$ cat config.mk
export PLATFORM = ihp-sg13g2
export DESIGN_NAME = lane_rx_buffer
export DESIGN_NICKNAME = d
export VERILOG_FILES = /design/src/rtl/lane_rx_buffer.sv
export SDC_FILE = /design/constraint.sdc
export NUM_CORES = 1
export LEC_CHECK = 0
export ABC_CLOCK_PERIOD_IN_PS = 2150
export BUFFER_PORTS_ARGS = -buffer_cell sg13g2_buf_2
export CORE_MARGIN = 20
export CORE_UTILIZATION = 35
export CTS_BUF_LIST = sg13g2_buf_4 sg13g2_buf_8
export DETAILED_ROUTE_END_ITERATION = 12
export MAX_ROUTING_LAYER = Metal4
export SLEW_MARGIN = 10
export SYNTH_ARGS = -nofsm -noshare
export SYNTH_HDL_FRONTEND = slang
export SYNTH_SLANG_ARGS = --single-unit
$ cat constraint.sdc
create_clock -name clk -period 2.15 [get_ports clk]
set_input_delay 0.3225 -clock clk [delete_from_list [all_inputs] [get_ports clk]]
set_output_delay 0.3225 -clock clk [all_outputs]
set_load 0.05 [all_outputs]
$ cat src/rtl/lane_rx_buffer.sv
// Receive side of the 4-lane routed word channel: one FIFO per lane with
// first-word-fall-through heads, a pop handshake and sticky error flags.
// Optional build macro LANE_RX_STATS_EN adds the saturating rx_total counter.
module lane_rx_buffer #(
  parameter int unsigned WORD_W = 10,
  parameter int unsigned DEPTH  = 4,
  parameter int unsigned AW     = 2,
  parameter int unsigned AF_TH  = 3
) (
  input  logic              clk,
  input  logic              reset,
  input  logic [3:0]        state,
  input  logic [WORD_W-1:0] In0,
  input  logic [WORD_W-1:0] In1,
  input  logic [WORD_W-1:0] In2,
  input  logic [WORD_W-1:0] In3,
  input  logic [3:0]        pop,
  output logic [WORD_W-1:0] data_out0,
  output logic [WORD_W-1:0] data_out1,
  output logic [WORD_W-1:0] data_out2,
  output logic [WORD_W-1:0] data_out3,
  output logic [3:0]        empty,
  output logic [3:0]        almost_full,
  output logic [3:0]        full,
  output logic [3:0]        overflow_err,
  output logic [3:0]        dest_err
`ifdef LANE_RX_STATS_EN
  ,
  output logic [15:0]       rx_total
`endif
);

  localparam logic [AW:0]    LpDepth = (AW + 1)'(DEPTH);
  localparam logic [AW:0]    LpAfTh  = (AW + 1)'(AF_TH);
  localparam logic [3:0]     StFlush = 4'b0001;

  logic [WORD_W-1:0] r_mem    [4][DEPTH];
  logic [AW-1:0]     r_wr_ptr [4];
  logic [AW-1:0]     r_rd_ptr [4];
  logic [AW:0]       r_count  [4];
  logic [3:0]        r_ovf;
  logic [3:0]        r_dst;

  logic [WORD_W-1:0] w_in   [4];
  logic [WORD_W-1:0] w_head [4];
  logic              w_flush;
  logic [3:0]        w_full;
  logic [3:0]        w_push_req;
  logic [3:0]        w_do_push;
  logic [3:0]        w_do_pop;
  logic [3:0]        w_ovf_set;
  logic [3:0]        w_dst_set;

  assign w_in[0] = In0;
  assign w_in[1] = In1;
  assign w_in[2] = In2;
  assign w_in[3] = In3;

  assign w_flush = (state == StFlush);

  // Status flags and gated FWFT heads, all derived from the registered count.
  always_comb begin
    empty       = '0;
    almost_full = '0;
    w_full      = '0;
    for (int i = 0; i < 4; i++) begin
      empty[i]       = (r_count[i] == '0);
      almost_full[i] = (r_count[i] >= LpAfTh);
      w_full[i]      = (r_count[i] == LpDepth);
      w_head[i]      = empty[i] ? '0 : r_mem[i][r_rd_ptr[i]];
    end
  end

  assign full      = w_full;
  assign data_out0 = w_head[0];
  assign data_out1 = w_head[1];
  assign data_out2 = w_head[2];
  assign data_out3 = w_head[3];

  // Per-lane push/pop decisions; a flush masks every input and pop.
  always_comb begin
    w_push_req = '0;
    w_do_push  = '0;
    w_do_pop   = '0;
    w_ovf_set  = '0;
    w_dst_set  = '0;
    for (int i = 0; i < 4; i++) begin
      if (!w_flush) begin
        w_do_pop[i] = pop[i] && (r_count[i] != '0);
        if (w_in[i] != '0) begin
          if (w_in[i][WORD_W-1 -: 2] == 2'(i)) begin
            w_push_req[i] = 1'b1;
          end else begin
            w_dst_set[i] = 1'b1;
          end
        end
        // A full lane still accepts a word when its head leaves on the same edge.
        w_do_push[i] = w_push_req[i] && (!w_full[i] || pop[i]);
        w_ovf_set[i] = w_push_req[i] && w_full[i] && !pop[i];
      end
    end
  end

  // Pointer, count and sticky error state.
  always_ff @(posedge clk) begin
    if (reset) begin
      for (int i = 0; i < 4; i++) begin
        r_wr_ptr[i] <= '0;
        r_rd_ptr[i] <= '0;
        r_count[i]  <= '0;
      end
      r_ovf <= '0;
      r_dst <= '0;
    end else if (w_flush) begin
      for (int i = 0; i < 4; i++) begin
        r_wr_ptr[i] <= '0;
        r_rd_ptr[i] <= '0;
        r_count[i]  <= '0;
      end
    end else begin
      for (int i = 0; i < 4; i++) begin
        if (w_do_push[i]) r_wr_ptr[i] <= r_wr_ptr[i] + AW'(1);
        if (w_do_pop[i])  r_rd_ptr[i] <= r_rd_ptr[i] + AW'(1);
        case ({w_do_push[i], w_do_pop[i]})
          2'b10:   r_count[i] <= r_count[i] + (AW + 1)'(1);
          2'b01:   r_count[i] <= r_count[i] - (AW + 1)'(1);
          default: r_count[i] <= r_count[i];
        endcase
      end
      r_ovf <= r_ovf | w_ovf_set;
      r_dst <= r_dst | w_dst_set;
    end
  end

  // Word storage; contents need no reset because heads are gated by count.
  always_ff @(posedge clk) begin
    for (int i = 0; i < 4; i++) begin
      if (!reset && w_do_push[i]) r_mem[i][r_wr_ptr[i]] <= w_in[i];
    end
  end

  assign overflow_err = r_ovf;
  assign dest_err     = r_dst;

`ifdef LANE_RX_STATS_EN
  logic [15:0] r_rx_total;
  logic [16:0] w_rx_sum;

  assign w_rx_sum = {1'b0, r_rx_total} + 17'(w_do_push[0]) + 17'(w_do_push[1])
                  + 17'(w_do_push[2]) + 17'(w_do_push[3]);

  // Accepted-word counter; survives flush and sticks at all-ones.
  always_ff @(posedge clk) begin
    if (reset) begin
      r_rx_total <= '0;
    end else if (w_rx_sum[16]) begin
      r_rx_total <= 16'hFFFF;
    end else begin
      r_rx_total <= w_rx_sum[15:0];
    end
  end

  assign rx_total = r_rx_total;
`endif

endmodule
-- Yosys cells after proc, flatten, opt, wreduce, memory -nomap -nowiden
Memory sizes are Yosys's and may differ from the RTL's.
Index checks and enable logic that the tools add are counted.
- output and inout port bits: 60
- logic and storage cells: 335
- memories kept: 4
- RAM bits: 188
- bits of input ports: 50
- bits in registers: 8
- muxes and demuxes: 185
- $add $sub $neg: 16
- $lt $le $gt $ge: 16
- equal/unequal tests: 16
- bitwise operators: 42
- reductions and logical operators: 54
- memory list (name ; depth ; bits a word ; read ports ; clocked after Yosys merged registers in ; write ports ; line ; RTL):
    r_mem ; 4 ; 40 ; 4 ; 0 ; 4 ; 37 ; logic [WORD_W-1:0] r_mem [4][DEPTH];
    r_count ; 4 ; 3 ; 4 ; 0 ; 4 ; 40 ; logic [AW:0] r_count [4];
    r_rd_ptr ; 4 ; 2 ; 4 ; 0 ; 4 ; 39 ; logic [AW-1:0] r_rd_ptr [4];
    r_wr_ptr ; 4 ; 2 ; 4 ; 0 ; 4 ; 38 ; logic [AW-1:0] r_wr_ptr [4];
- operator list (cell ; number):
    $mux W10 ; 16
    $mux W40 ; 4
    $mux W1 ; 125
    $bmux W10 S2 ; 4
    $demux W10 S2 ; 4
    $mux W3 ; 16
    $reduce_bool A10 Y1 ; 4
    $mux W2 ; 16
    $or A1 B1 Y1 ; 32
    $ge A3 B3 Y1 const B ; 8
    $logic_and A1 B1 Y1 ; 24
    $not A2 Y3 ; 8
    $add A2 B1 Y2 const B ; 8
    $add A3 B1 Y3 const B ; 4
    $eq A2 B2 Y1 const B ; 6
    $eq A3 B3 Y1 const B ; 4
    $ge A3 B2 Y1 const B ; 4
    $logic_not A3 Y1 ; 4
    $lt A3 B1 Y1 const B ; 4
    $reduce_bool A3 Y1 ; 4
    $sub A3 B1 Y3 const B ; 4
    $eq A2 B1 Y1 const B ; 5
    $logic_not A1 Y1 ; 9
    $or A4 B4 Y4 ; 2
    4 further kinds ; 10

-- Longest topological paths before layout
Gate-level depths: netlist of run 1.
- depth after elaboration: 14
- depth in mapped cells: 9
- mapped depth without buffers: 6

-- Worst setup path before layout of run 1
Ideal clock, no wire load.
- kind: flip-flop to output port
- start: memory r_rd_ptr[0][0]
- end: output port data_out0[1]
- required time: 1.827 ns
- arrival time: 1.047 ns
- stages on the path, launching flop included: 5
- path slack: 0.781 ns
- buffers on the path: 2
- cells stage by stage: dfrbpq_1 > buf_1 > buf_2 > mux4_1 > nor2b_1
- RTL lines (what ; line ; RTL):
    start: declaration ; 39 ;
    end: declaration ; 18 ; output logic [WORD_W-1:0] data_out0,

==> out/qor.yml, run 1 <==
run_status:
  status: "finished, violations left"
  violations: "fanout limit"
worst_setup_path:
  path_max_fanout: 8
  critPathKind: "reg2out"
  r2r.worst_path.cells: 8
  max_stage_delay_ns: 0.50
  cpMaxStageDelayCell: "nor3_1"
  startpoint_type: "register"
  worstPathArrival_ns: 1.54
  r2r_end: "r_mem[2][20]$_DFFE_PP_"
  worstPathRequired_ns: 1.83
  rr_startpoint: "r_count[2][1]$_DFFE_PP_"
  cp.buffers_inverters: 3
  path_common_cell: "buf_2"
  critical-path-top-delay-family: "simple AND/OR/NAND/NOR gates"
  worstPathCellList: "buf_1 -> nor3_1 -> buf_2 -> nor2b_1 -> buf_2"
  cp-end-kind: "output pin"
  reg2reg_slack_ns: 0.58
synthesis:
  yosys.area.top_type_share_pct: 56.4
  ys_warn_count: 1
  avgSynthCellArea_um2: 23.5
  synth-seq-cells: 196
  synth.distinct_cells: 37
  synth_cells: 724
  ys_top_cells_by_area: "dfrbpq_1 (56%), mux2_1 (14%), mux4_1 (9.0%)"
  synth_area_leader_cell: "dfrbpq_1"
  yosysSeqAreaShare_pct: 56.4
  synth_area_mm2: 0.0170
timing:
  setup_tns_ns: 0
  whs_ns: 0.238
  hold_viol: 0
  period_needed_ns: 1.86
  tightestPinTransition_ns: 0.652
  maxSlewHeadroom_pct: 74.0
  drv_fanout: 1
  slew_violations: 0
  finalCritPeriodShare_pct: 86.6
  rsz0062_at_grt: "no"
  fmax_mhz: 537
  fin_ws_ns: 0.287
  finClkSkew_ns: 0.00636
  setup_violations: 0
place:
  dp_slack_ns: 0.139
  gp_congestion: 0.620
  io_buffers: 109
  dp_hpwl_mm: 22.9
final_layout:
  area_growth_pct: 19.5
  regArea_mm2: 0.00960
  fill_cells: 2828
  final_cell_mix: "dfrbpq_1 (196), tiehi (196), mux2_1 (129)"
  drive_gt1_share_pct: 17.5
  n_antenna_cell: 0
  fin_nets: 1127
  final_core_util_pct: 42.8
  multiInputGateArea_mm2: 0.00665
pwr:
  p_leak_nw: 1800
  p_per_area_mw_per_mm2: 482
  power.total_w: 0.00981
  ir_worst_vdd_v: 0.00836
floorplanning:
  start_util_pct: 35.9
  core_mm2: 0.0475
  dieWidth_um: 261
  pin_count: 110
  die_h_um: 261
  die_area_mm2: 0.0679
  tap_cells: 0
  rows: 57
global_route:
  grt_pass1_vias: 6663
  grt_antenna_before_repair: 0
  grt_overflow: 0
  grt_util_all_layers_pct: 8.22
  grt_max_degree: 17
  grt_first_pass_wirelength_mm: 46.9
routing:
  wl_mm: 30.4
  vias_per_cell: 5.44
  dr.pass1.iters: 5
  top_layer_used: "Metal4"
  routedLengthmetal2_mm: 16.4
  dr_wl_metal4_um: 182
  first_iter_violations: 180
  vias: 5872
  drc_errors: 0
  route.metal3.wl_mm: 13.8
  drtAntennaViolNets: 0
  wl_per_cell_um: 28.1
worst_hold_path:
  hold_class: "in2reg"
  min_delay_path_depth: 2
  hold-path-endpoint: "r_mem[0][24]$_DFFE_PP_"
  hp-start: "In0[4]"
clock_network:
  clock-root-buffer: "buf_8"
  post-cts-setup-buffers: 0
  worstSkewPairLatency_ns: 0.31
  cts_tree: "built"
  cts_buffers: 49
  path_clk_slew_ns: 0.03
  cts.sinks: 196
  ctsHoldBuffers: 0
  h-tree-depth: 5
  cts.repair.resized: 0
  clock_tree.buffer_depth: 3
run:
  drv_cap: 0
## synthesized netlist by cell type
master and instances:
nand4_1 2, buf_4 12, xnor2_1 15, nor4_1 12, and3_1 3, nor3_2 5
and2_2 2, nand2_1 19, nor2b_2 2, buf_2 14, buf_1 16, nand2_2 4
a21oi_2 3, buf_8 10, nor2_1 41, a22oi_1 1, xor2_1 7, or2_1 9
a21oi_1 22, mux4_1 40, and2_1 17, o21ai_1 15, tiehi 1, nand2b_1 15
nor2b_1 52, dfrbpq_1 196, a21o_1 5, inv_1 19, or3_1 1, nor4_2 1
nor3_1 13, nor2_2 4, nand3b_1 2, and4_1 2, nand3_1 12, a221oi_1 1
mux2_1 129
## power breakdown
group / total (W) / switching, W / internal [W]
combinational: 0.00129 / 0.000607 / 0.000684
clock: 0.00273 / 0.00105 / 0.00168
sequential: 0.00579 / 0.000208 / 0.00558
total: 0.00981 / 0.00186 / 0.00794
## metrics by stage
step / instances / area, µm²
2_1_floorplan: 919 / 18400
3_3_place_gp: 1026 / 19200
3_5_place_dp: 1026 / 19200
4_1_cts: 1079 / 20300
5_1_grt: 1079 / 20300
6_report: 1079 / 20300
## routing by layer
metal   GRT usage [%]  up-vias
Metal1              -     3234
Metal2           14.5     2599
Metal3           9.76       39
Metal4              0        0
Metal5              -        -
## state kept, by name, summed over array words and instances (netlist names)
register	flops
r_mem	160
overflow_err	4
dest_err	4
r_rd_ptr	8
r_count	12
r_wr_ptr	8
## layout make-up
class                           instances  area share [%]
Multi-Input combinational cell        456            32.7
Clock inverter                          4           0.107
Inverter                               19           0.509
Clock buffer                           49            5.68
Tie cell                              196            7.00
Sequential cell                       196            47.2
Timing Repair Buffer                  159            6.76
## worst max-delay path by stage
stage,start,to,slack [ns],cells after the start
4_1_cts,r_count[0][1]$_DFFE_PP_,data_out0[1],0.18,5
3_3_place_gp,In2[8],r_mem[2][32]$_DFFE_PP_,0.14,9
6_report,r_count[0][1]$_DFFE_PP_,data_out0[1],0.29,5
3_5_place_dp,In2[8],r_mem[2][35]$_DFFE_PP_,0.14,9
5_1_grt,r_count[0][1]$_DFFE_PP_,data_out0[1],0.07,5
2_1_floorplan,r_rd_ptr[0][0]$_SDFFCE_PN0P_,data_out0[1],0.78,4
## worst reg2reg max path, stage by stage (launching register included)
cell	delay, ns
dfrbpq_1	0.23
nor2_2	0.13
nand2_2	0.09
o21ai_1	0.17
buf_1	0.20
nor3_2	0.06
nand2_1	0.13
buf_1	0.23
mux2_1	0.21
## cells by family after synthesis
kind of cell	Yosys count	share of synthesized area, %
flops	196	56.4
other cells	1	0.0426
xor+xnor	22	1.88
mux	169	22.7
compound gates	47	2.75
buf+inv	71	4.45
simple gates	218	11.8
(Power assumes the default switching activity.)
==> run 2, diff against run 1 <==
--- a/config.mk
+++ b/config.mk
@@ -7,11 +7,15 @@
 export LEC_CHECK = 0
 export ABC_CLOCK_PERIOD_IN_PS = 2150
 export BUFFER_PORTS_ARGS = -buffer_cell sg13g2_buf_2
+export CELL_PAD_IN_SITES_DETAIL_PLACEMENT = 0
+export CELL_PAD_IN_SITES_GLOBAL_PLACEMENT = 2
 export CORE_MARGIN = 20
 export CORE_UTILIZATION = 35
 export CTS_BUF_LIST = sg13g2_buf_4 sg13g2_buf_8
 export DETAILED_ROUTE_END_ITERATION = 12
+export GPL_TIMING_DRIVEN = 0
 export MAX_ROUTING_LAYER = Metal4
+export PLACE_DENSITY_LB_ADDON = 0.1
 export SLEW_MARGIN = 10
 export SYNTH_ARGS = -nofsm -noshare
 export SYNTH_HDL_FRONTEND = slang
==> run 2 against run 1 <==
Effect of this change: the run still ends with fanout limit unresolved; total power grew 0.66%; largest cell class unchanged; hold slack gained 0.0058 ns; critical path depth grew 1; non-clock buffer count grew 39; critical endpoint is now data_out1[8]; sequential cell count is the same; sequential share of layout area shrank 1.2 points; wire length grew 7.9%.
==> out/qor.yml, run 2 (synthesis results as in run 1) <==
run_status:
  status: "finished, violations left"  # unchanged
  violations: "fanout limit"  # unchanged
timing:
  rsz0062_at_grt: "no"  # unchanged
  setup_tns_ns: 0  # unchanged
  fin_ws_ns: 0.129  # was 0.287 ns
  maxSlewHeadroom_pct: 80.8  # was 74.0%
  finClkSkew_ns: 0.00625  # was 0.00636 ns
  slew_violations: 0  # unchanged
  hold_viol: 0  # unchanged
  drv_fanout: 1  # unchanged
  tightestPinTransition_ns: 0.482  # was 0.652 ns
  finalCritPeriodShare_pct: 94.0  # was 86.6%
  period_needed_ns: 2.02  # was 1.86 ns
  fmax_mhz: 495  # was 537 MHz
  setup_violations: 0  # unchanged
floorplanning:
  tap_cells: 0  # unchanged
  core_mm2: 0.0475  # unchanged
  die_area_mm2: 0.0679  # unchanged
  rows: 57  # unchanged
  start_util_pct: 35.9  # unchanged
  dieWidth_um: 261  # unchanged
  die_h_um: 261  # unchanged
  pin_count: 110  # unchanged
worst_setup_path:
  crit_cells: 6  # was 5
  worstPathRequired_ns: 1.83  # about the same
  cp.buffers_inverters: 4  # was 3
  worstPathCellList: "buf_1 -> buf_2 -> buf_1 -> mux4_1 -> nor2b_1 -> buf_2"  # was buf_1 -> nor3_1 -> buf_2 -> nor2b_1 -> buf_2
  critPathKind: "reg2out"  # unchanged
  cpMaxStageDelayCell: "buf_1"  # was nor3_1
  crit_path_start: "r_rd_ptr[1][0]$_SDFFCE_PN0P_"  # was r_count[0][1]$_DFFE_PP_
  cp-end-kind: "output pin"  # unchanged
  r2r_end: "r_mem[3][35]$_DFFE_PP_"  # was r_mem[2][20]$_DFFE_PP_
  critical-path-top-delay-family: "buffers and inverters"  # was simple AND/OR/NAND/NOR gates
  reg2reg_slack_ns: 0.50  # was 0.58 ns
  startpoint_type: "register"  # unchanged
  path_max_fanout: 8  # unchanged
  r2r.worst_path.cells: 9  # was 8
  worstPathArrival_ns: 1.70  # was 1.54 ns
  crit_path_end: "data_out1[8]"  # was data_out0[1]
  rr_startpoint: "r_count[3][0]$_SDFFCE_PN0P_"  # was r_count[2][1]$_DFFE_PP_
  max_stage_delay_ns: 0.39  # was 0.50 ns
place:
  dp_slack_ns: 0.196  # was 0.139 ns
  dp.cells: 1065  # was 1026
  io_buffers: 107  # was 109
  gp_congestion: 0.636  # was 0.620
  dp_hpwl_mm: 24.0  # was 22.9 mm
  dpl_cell_area_mm2: 0.0197  # was 0.0192 mm²
routing:
  first_iter_violations: 155  # was 180
  drtAntennaViolNets: 0  # unchanged
  vias_per_cell: 5.37  # was 5.44
  wl_mm: 32.8  # was 30.4 mm
  drc_errors: 0  # unchanged
  wl_per_cell_um: 29.3  # was 28.1 µm
  vias: 6009  # was 5872
  dr.pass1.iters: 4  # was 5
clock_network:
  h-tree-depth: 5  # unchanged
  cts_buffers: 49  # unchanged
  post-cts-setup-buffers: 0  # unchanged
  path_clk_slew_ns: 0.03  # about the same
  cts.sinks: 196  # unchanged
  cts_tree: "built"  # unchanged
  worstSkewPairLatency_ns: 0.31  # about the same
  clock-root-buffer: "buf_8"  # unchanged
  ctsHoldBuffers: 0  # unchanged
  clock_tree.buffer_depth: 3  # unchanged
worst_hold_path:
  hold_class: "in2reg"  # unchanged
global_route:
  grt_antenna_before_repair: 0  # unchanged
  grt_pass1_vias: 6862  # was 6663
  grt_max_degree: 17  # unchanged
  grt_first_pass_wirelength_mm: 49.5  # was 46.9 mm
  grt_util_all_layers_pct: 8.86  # was 8.22%
  grt_overflow: 0  # unchanged
final_layout:
  largest_reg_flops: 160  # unchanged
  final_cell_count_no_fill: 1118  # was 1079
  final_cell_mix: "dfrbpq_1 (196), tiehi (196), mux2_1 (129)"  # unchanged
  fill_cells: 2853  # was 2828
  area_growth_pct: 22.6  # was 19.5%
  regArea_mm2: 0.00960  # unchanged
  fin_nets: 1166  # was 1127
  multiInputGateArea_mm2: 0.00665  # unchanged
  postLayoutCellArea_mm2: 0.0209  # was 0.0203 mm²
  n_antenna_cell: 0  # unchanged
  drive_gt1_share_pct: 19.1  # was 17.5%
pwr:
  p_seq_share_pct: 58.1  # was 59.1%
  p_int_w: 0.00798  # was 0.00794 W
  ir_worst_vdd_v: 0.0103  # was 0.00836 V
  comb_power_share_pct: 14.0  # was 13.2%
  p_clk_share_pct: 27.9  # was 27.8%
  switchingPower_w: 0.00189  # was 0.00186 W
  p_leak_nw: 1770  # was 1800 nW
  p_per_area_mw_per_mm2: 473  # was 482 mW/mm²
  netSwitchingFraction_pct: 19.2  # was 19.0%
run:
  drv_cap: 0  # unchanged
[run 2: how the worst min path moves through the flow]
stage / startpoint / endpoint / slack [ns] / cells after the start
2_1_floorplan: r_mem[1][29]$_DFFE_PP_ / r_mem[1][29]$_DFFE_PP_ / 0.25 / 1
3_3_place_gp: r_mem[1][29]$_DFFE_PP_ / r_mem[1][29]$_DFFE_PP_ / 0.26 / 1
3_5_place_dp: r_mem[1][29]$_DFFE_PP_ / r_mem[1][29]$_DFFE_PP_ / 0.27 / 1
4_1_cts: In3[5] / r_mem[3][5]$_DFFE_PP_ / 0.21 / 2
5_1_grt: In3[5] / r_mem[3][5]$_DFFE_PP_ / 0.21 / 2
6_report: In3[7] / r_mem[3][17]$_DFFE_PP_ / 0.24 / 2
[run 2: power by group through the flow]
stage	Clock (W)	Sequential (W)	Combinational, W
floorplan	0	0.00574	0.00106
global placement	0	0.00579	0.00136
detailed placement	0	0.00579	0.00139
CTS	0.00282	0.00574	0.00140
global route	0.00297	0.00577	0.00150
finish	0.00275	0.00574	0.00138
[run 2: final cells by class]
cell class,count,area share (%)
plain buffers,52,3.13
clock buffers,49,5.54
tie cells,196,6.82
flip-flops and latches,196,46.0
clock inverters,4,0.104
inverters,19,0.496
multi-input cells,456,31.9
repair buffers,146,6.02
[run 2: what timing repair did]
action	CTS	global route
resized for setup	0	1
endpoints found under the setup margin	0	2
endpoints found under the hold margin	0	0
[run 2: metrics by stage]
stage                     hold slack (ns)  util (%)  total power [W]
after global routing                0.209      44.0           0.0102
after global placement              0.264      40.9          0.00715
after detailed placement            0.266      41.5          0.00718
after CTS                           0.214      44.0          0.00997
after floorplan                     0.254         -          0.00680
final                               0.244      44.0          0.00987
[run 2: metal layers]
metal   vias up  track usage (%)  routed length [µm]
Metal1     3319                -                   -
Metal2     2670             15.1               17300
Metal3       20             10.9               15300
Metal4        0                0                 111
Metal5        -                -                   0
==> run 3, diff against run 2 <==
==> config.mk (replaced) <==
export PLATFORM = ihp-sg13g2
export DESIGN_NAME = lane_rx_buffer
export DESIGN_NICKNAME = d
export VERILOG_FILES = /design/src/rtl/lane_rx_buffer.sv
export SDC_FILE = /design/constraint.sdc
export NUM_CORES = 1
export LEC_CHECK = 0
export ABC_AREA = 1
export ABC_CLOCK_PERIOD_IN_PS = 2150
export BUFFER_PORTS_ARGS = -buffer_cell sg13g2_buf_2
export CELL_PAD_IN_SITES_DETAIL_PLACEMENT = 1
export CELL_PAD_IN_SITES_GLOBAL_PLACEMENT = 1
export CORE_MARGIN = 20
export CORE_UTILIZATION = 35
export CTS_BUF_LIST = sg13g2_buf_4 sg13g2_buf_8
export DETAILED_ROUTE_END_ITERATION = 12
export GPL_TIMING_DRIVEN = 0
export MAX_ROUTING_LAYER = Metal4
export PLACE_DENSITY = 0.73
export SLEW_MARGIN = 10
export SYNTH_ARGS = -nofsm -noshare
export SYNTH_HDL_FRONTEND = slang
export SYNTH_SLANG_ARGS = --single-unit
==> run 3 against run 2 <==
Effect of this change: critical path type unchanged; critical endpoint is now data_out1[6]; die area increased by 2.7%; clock skew increased by 0.00071 ns; wire length increased by 24%; the run still ends with fanout limit unresolved; register-to-register slack got worse by 0.18 ns; total power increased by 16%; fmax increased by 0.58%; area after synthesis increased by 3.2%.
==> out/qor.yml, run 3 <==
run_status:
  status: "finished, violations left"  # unchanged
  violations: "fanout limit"  # unchanged
pwr:
  power.total_w: 0.0114  # was 0.00987 W
  p_int_w: 0.00824  # was 0.00798 W
  comb_power_share_pct: 24.0  # was 14.0%
  p_clk_share_pct: 24.2  # was 27.9%
  netSwitchingFraction_pct: 27.7  # was 19.2%
  p_per_area_mw_per_mm2: 528  # was 473 mW/mm²
  ir_worst_vdd_v: 0.0112  # was 0.0103 V
  p_seq_share_pct: 51.8  # was 58.1%
  switchingPower_w: 0.00316  # was 0.00189 W
  p_leak_nw: 1670  # was 1770 nW
final_layout:
  area_growth_pct: 22.9  # was 22.6%
  fill_cells: 3518  # was 2853
  layout_commonest_cell: "o21ai_1"
  largest_reg_flops: 160  # unchanged
  fin_nets: 1604  # was 1166
  drive_gt1_share_pct: 14.2  # was 19.1%
  n_antenna_cell: 0  # unchanged
  final_cell_mix: "o21ai_1 (202), dfrbpq_1 (196), tiehi (196)"  # was dfrbpq_1 (196), tiehi (196), mux2_1 (129)
timing:
  slew_violations: 0  # unchanged
  whs_ns: 0.223  # was 0.244 ns
  setup_violations: 0  # unchanged
  maxSlewHeadroom_pct: 88.4  # was 80.8%
  period_needed_ns: 2.01  # was 2.02 ns
  setup_tns_ns: 0  # unchanged
  finalCritPeriodShare_pct: 93.5  # was 94.0%
  rsz0062_at_grt: "no"  # unchanged
  fmax_mhz: 498  # was 495 MHz
  hold_viol: 0  # unchanged
  tightestPinTransition_ns: 0.291  # was 0.482 ns
  finClkSkew_ns: 0.00695  # was 0.00625 ns
  drv_fanout: 1  # unchanged
clock_network:
  cts_tree: "built"  # unchanged
  cts_buffers: 49  # unchanged
  clock-root-buffer: "buf_8"  # unchanged
  cts.sinks: 196  # unchanged
  clock_tree.buffer_depth: 3  # unchanged
  h-tree-depth: 5  # unchanged
  post-cts-setup-buffers: 0  # unchanged
  worstSkewPairLatency_ns: 0.31  # about the same
  path_clk_slew_ns: 0.03  # about the same
worst_hold_path:
  hold-path-endpoint: "r_mem[0][6]$_DFFE_PP_"  # was r_mem[3][17]$_DFFE_PP_
  hold_class: "in2reg"  # unchanged
  min_delay_path_depth: 3  # was 2
  hp-start: "In0[6]"  # was In3[7]
routing:
  dr.pass1.iters: 4  # unchanged
  drc_errors: 0  # unchanged
  wl_per_cell_um: 26.1  # was 29.3 µm
  first_iter_violations: 306  # was 155
  vias_per_cell: 5.33  # was 5.37
  vias: 8294  # was 6009
  wl_mm: 40.6  # was 32.8 mm
  drtAntennaViolNets: 0  # unchanged
worst_setup_path:
  critPathKind: "reg2out"  # unchanged
  rr_startpoint: "r_count[1][0]$_SDFFCE_PN0P_"  # was r_count[3][0]$_SDFFCE_PN0P_
  cp-end-kind: "output pin"  # unchanged
  max_stage_delay_ns: 0.18  # was 0.39 ns
  r2r.worst_path.cells: 14  # was 9
  reg2reg_slack_ns: 0.32  # was 0.50 ns
  r2r_end: "r_mem[1][5]$_DFFE_PP_"  # was r_mem[3][35]$_DFFE_PP_
  worstPathCellList: "buf_1 -> inv_1 -> buf_1 -> buf_1 -> buf_2 -> nand2b_1 -> nand3_1 -> a21oi_1 -> buf_2"  # was buf_1 -> buf_2 -> buf_1 -> mux4_1 -> nor2b_1 -> buf_2
  startpoint_type: "register"  # unchanged
  cpMaxStageDelayCell: "buf_1"  # unchanged
  crit_path_start: "r_rd_ptr[1][0]$_SDFFCE_PN0P_"  # unchanged
  worstPathArrival_ns: 1.69  # was 1.70 ns
  path_max_fanout: 8  # unchanged
  path_common_cell: "buf_1"
  worstPathRequired_ns: 1.83  # about the same
synthesis:
  ys_top_cells_by_count: "o21ai_1 (202), dfrbpq_1 (196), nand2_1 (180)"  # was dfrbpq_1 (196), mux2_1 (129), nor2b_1 (52)
  avgSynthCellArea_um2: 15.4  # was 23.5 µm²
  synth.distinct_cells: 29  # was 37
  ys.flop_type: "dfrbpq_1"  # unchanged
  synth_cells: 1138  # was 724
  yosys.area.top_type_share_pct: 54.6  # was 56.4%
  synth_area_mm2: 0.0176  # was 0.0170 mm²
  yosysSeqAreaShare_pct: 54.6  # was 56.4%
  synth-seq-cells: 196  # unchanged
  yosysMostFrequentCell: "o21ai_1"  # was dfrbpq_1
  ys_top_cells_by_area: "dfrbpq_1 (55%), o21ai_1 (10%), nand2_1 (7.4%)"  # was dfrbpq_1 (56%), mux2_1 (14%), mux4_1 (9.0%)
  ys_warn_count: 1  # unchanged
  synth_area_leader_cell: "dfrbpq_1"  # unchanged
floorplanning:
  die_h_um: 264  # was 261 µm
  start_util_pct: 35.8  # was 35.9%
  dieWidth_um: 264  # was 261 µm
  pin_count: 110  # unchanged
  core_mm2: 0.0490  # was 0.0475 mm²
  tap_cells: 0  # unchanged
  rows: 58  # was 57
  die_area_mm2: 0.0697  # was 0.0679 mm²
global_route:
  grt_overflow: 0  # unchanged
  grt_first_pass_wirelength_mm: 62.2  # was 49.5 mm
  grt_antenna_before_repair: 0  # unchanged
  grt_max_degree: 17  # unchanged
  grt_util_all_layers_pct: 10.7  # was 8.86%
  grt_pass1_vias: 9055  # was 6862
run:
  drv_cap: 0  # unchanged
place:
  io_buffers: 108  # was 107
  dp_hpwl_mm: 31.3  # was 24.0 mm
  gp_congestion: 0.642  # was 0.636
[run 3: changes by cell type in the layout (fill, tap and decap cells not counted), sizes merged, moves of 14 or more]
cell    delta
o21ai    +187
nand2    +167
mux2     -129
inv      +123
a21oi     +92
nand2b    +50
nor2b     -44
nand3     +42
mux4      -40
buf       +38
and2      -14
[run 3: how the worst max path moves through the flow]
stage	end	cells after the start
floorplan	data_out2[0]	6
global placement	r_mem[1][9]$_DFFE_PP_	13
detailed placement	r_mem[1][9]$_DFFE_PP_	16
CTS	data_out1[7]	9
global route	data_out1[6]	9
finish	data_out1[6]	9
[run 3: cell type report]
type                       count  area (µm²)  share of cell area (%)
buffer                        66         846                    3.91
clock buffer                  49        1160                    5.35
clock inverter                 4        21.8                   0.101
inverter                     142         782                    3.62
multi-input combinational    733        6330                    29.3
sequential                   196        9600                    44.5
tie                          196        1420                    6.59
timing repair buffer         170        1430                    6.64
[run 3: cell families after synthesis]
| kind of cell | Yosys count | share of synthesized area, % |
|---|---|---|
| xor+xnor | 4 | 0.330 |
| buf+inv | 208 | 9.26 |
| other cells | 1 | 0.0413 |
| compound gates | 321 | 16.6 |
| simple gates | 408 | 19.1 |
| flops | 196 | 54.6 |
[run 3: layer usage]
layer	track usage (%)	wire, µm
Metal2	19.0	22100
Metal3	12.5	18300
Metal4	0.0312	299
Metal5	-	0
[run 3: power groups by stage]
stage / registers [W] / clock network (W) / logic [W]
2_1_floorplan: 0.00591 / 0 / 0.00188
3_3_place_gp: 0.00594 / 0 / 0.00262
3_5_place_dp: 0.00595 / 0 / 0.00274
4_1_cts: 0.00591 / 0.00282 / 0.00276
5_1_grt: 0.00595 / 0.00298 / 0.00301
6_report: 0.00591 / 0.00276 / 0.00274
[run 3: critical path, delay by kind of cell, from the launching register on]
kind,cells,cell delay (ns)
compound gates,1,0.13
flops,1,0.17
buf+inv,6,0.91
simple gates,2,0.17
[run 3: metrics by stage]
step	instances	worst slack, ns	util (%)	area, µm²
floorplan	1333	0.794	-	19000
global placement	1441	0.498	40.7	20000
detailed placement	1503	-0.144	41.6	20400
CTS	1556	0.0584	44.0	21600
global route	1556	0.00243	44.0	21600
finish	1556	0.140	44.0	21600
[run 3: repair_timing]
item | in CTS | in global routing
resized for setup | 0 | 2
endpoints found under the setup margin | 0 | 6
hold buffers | 0 | 0
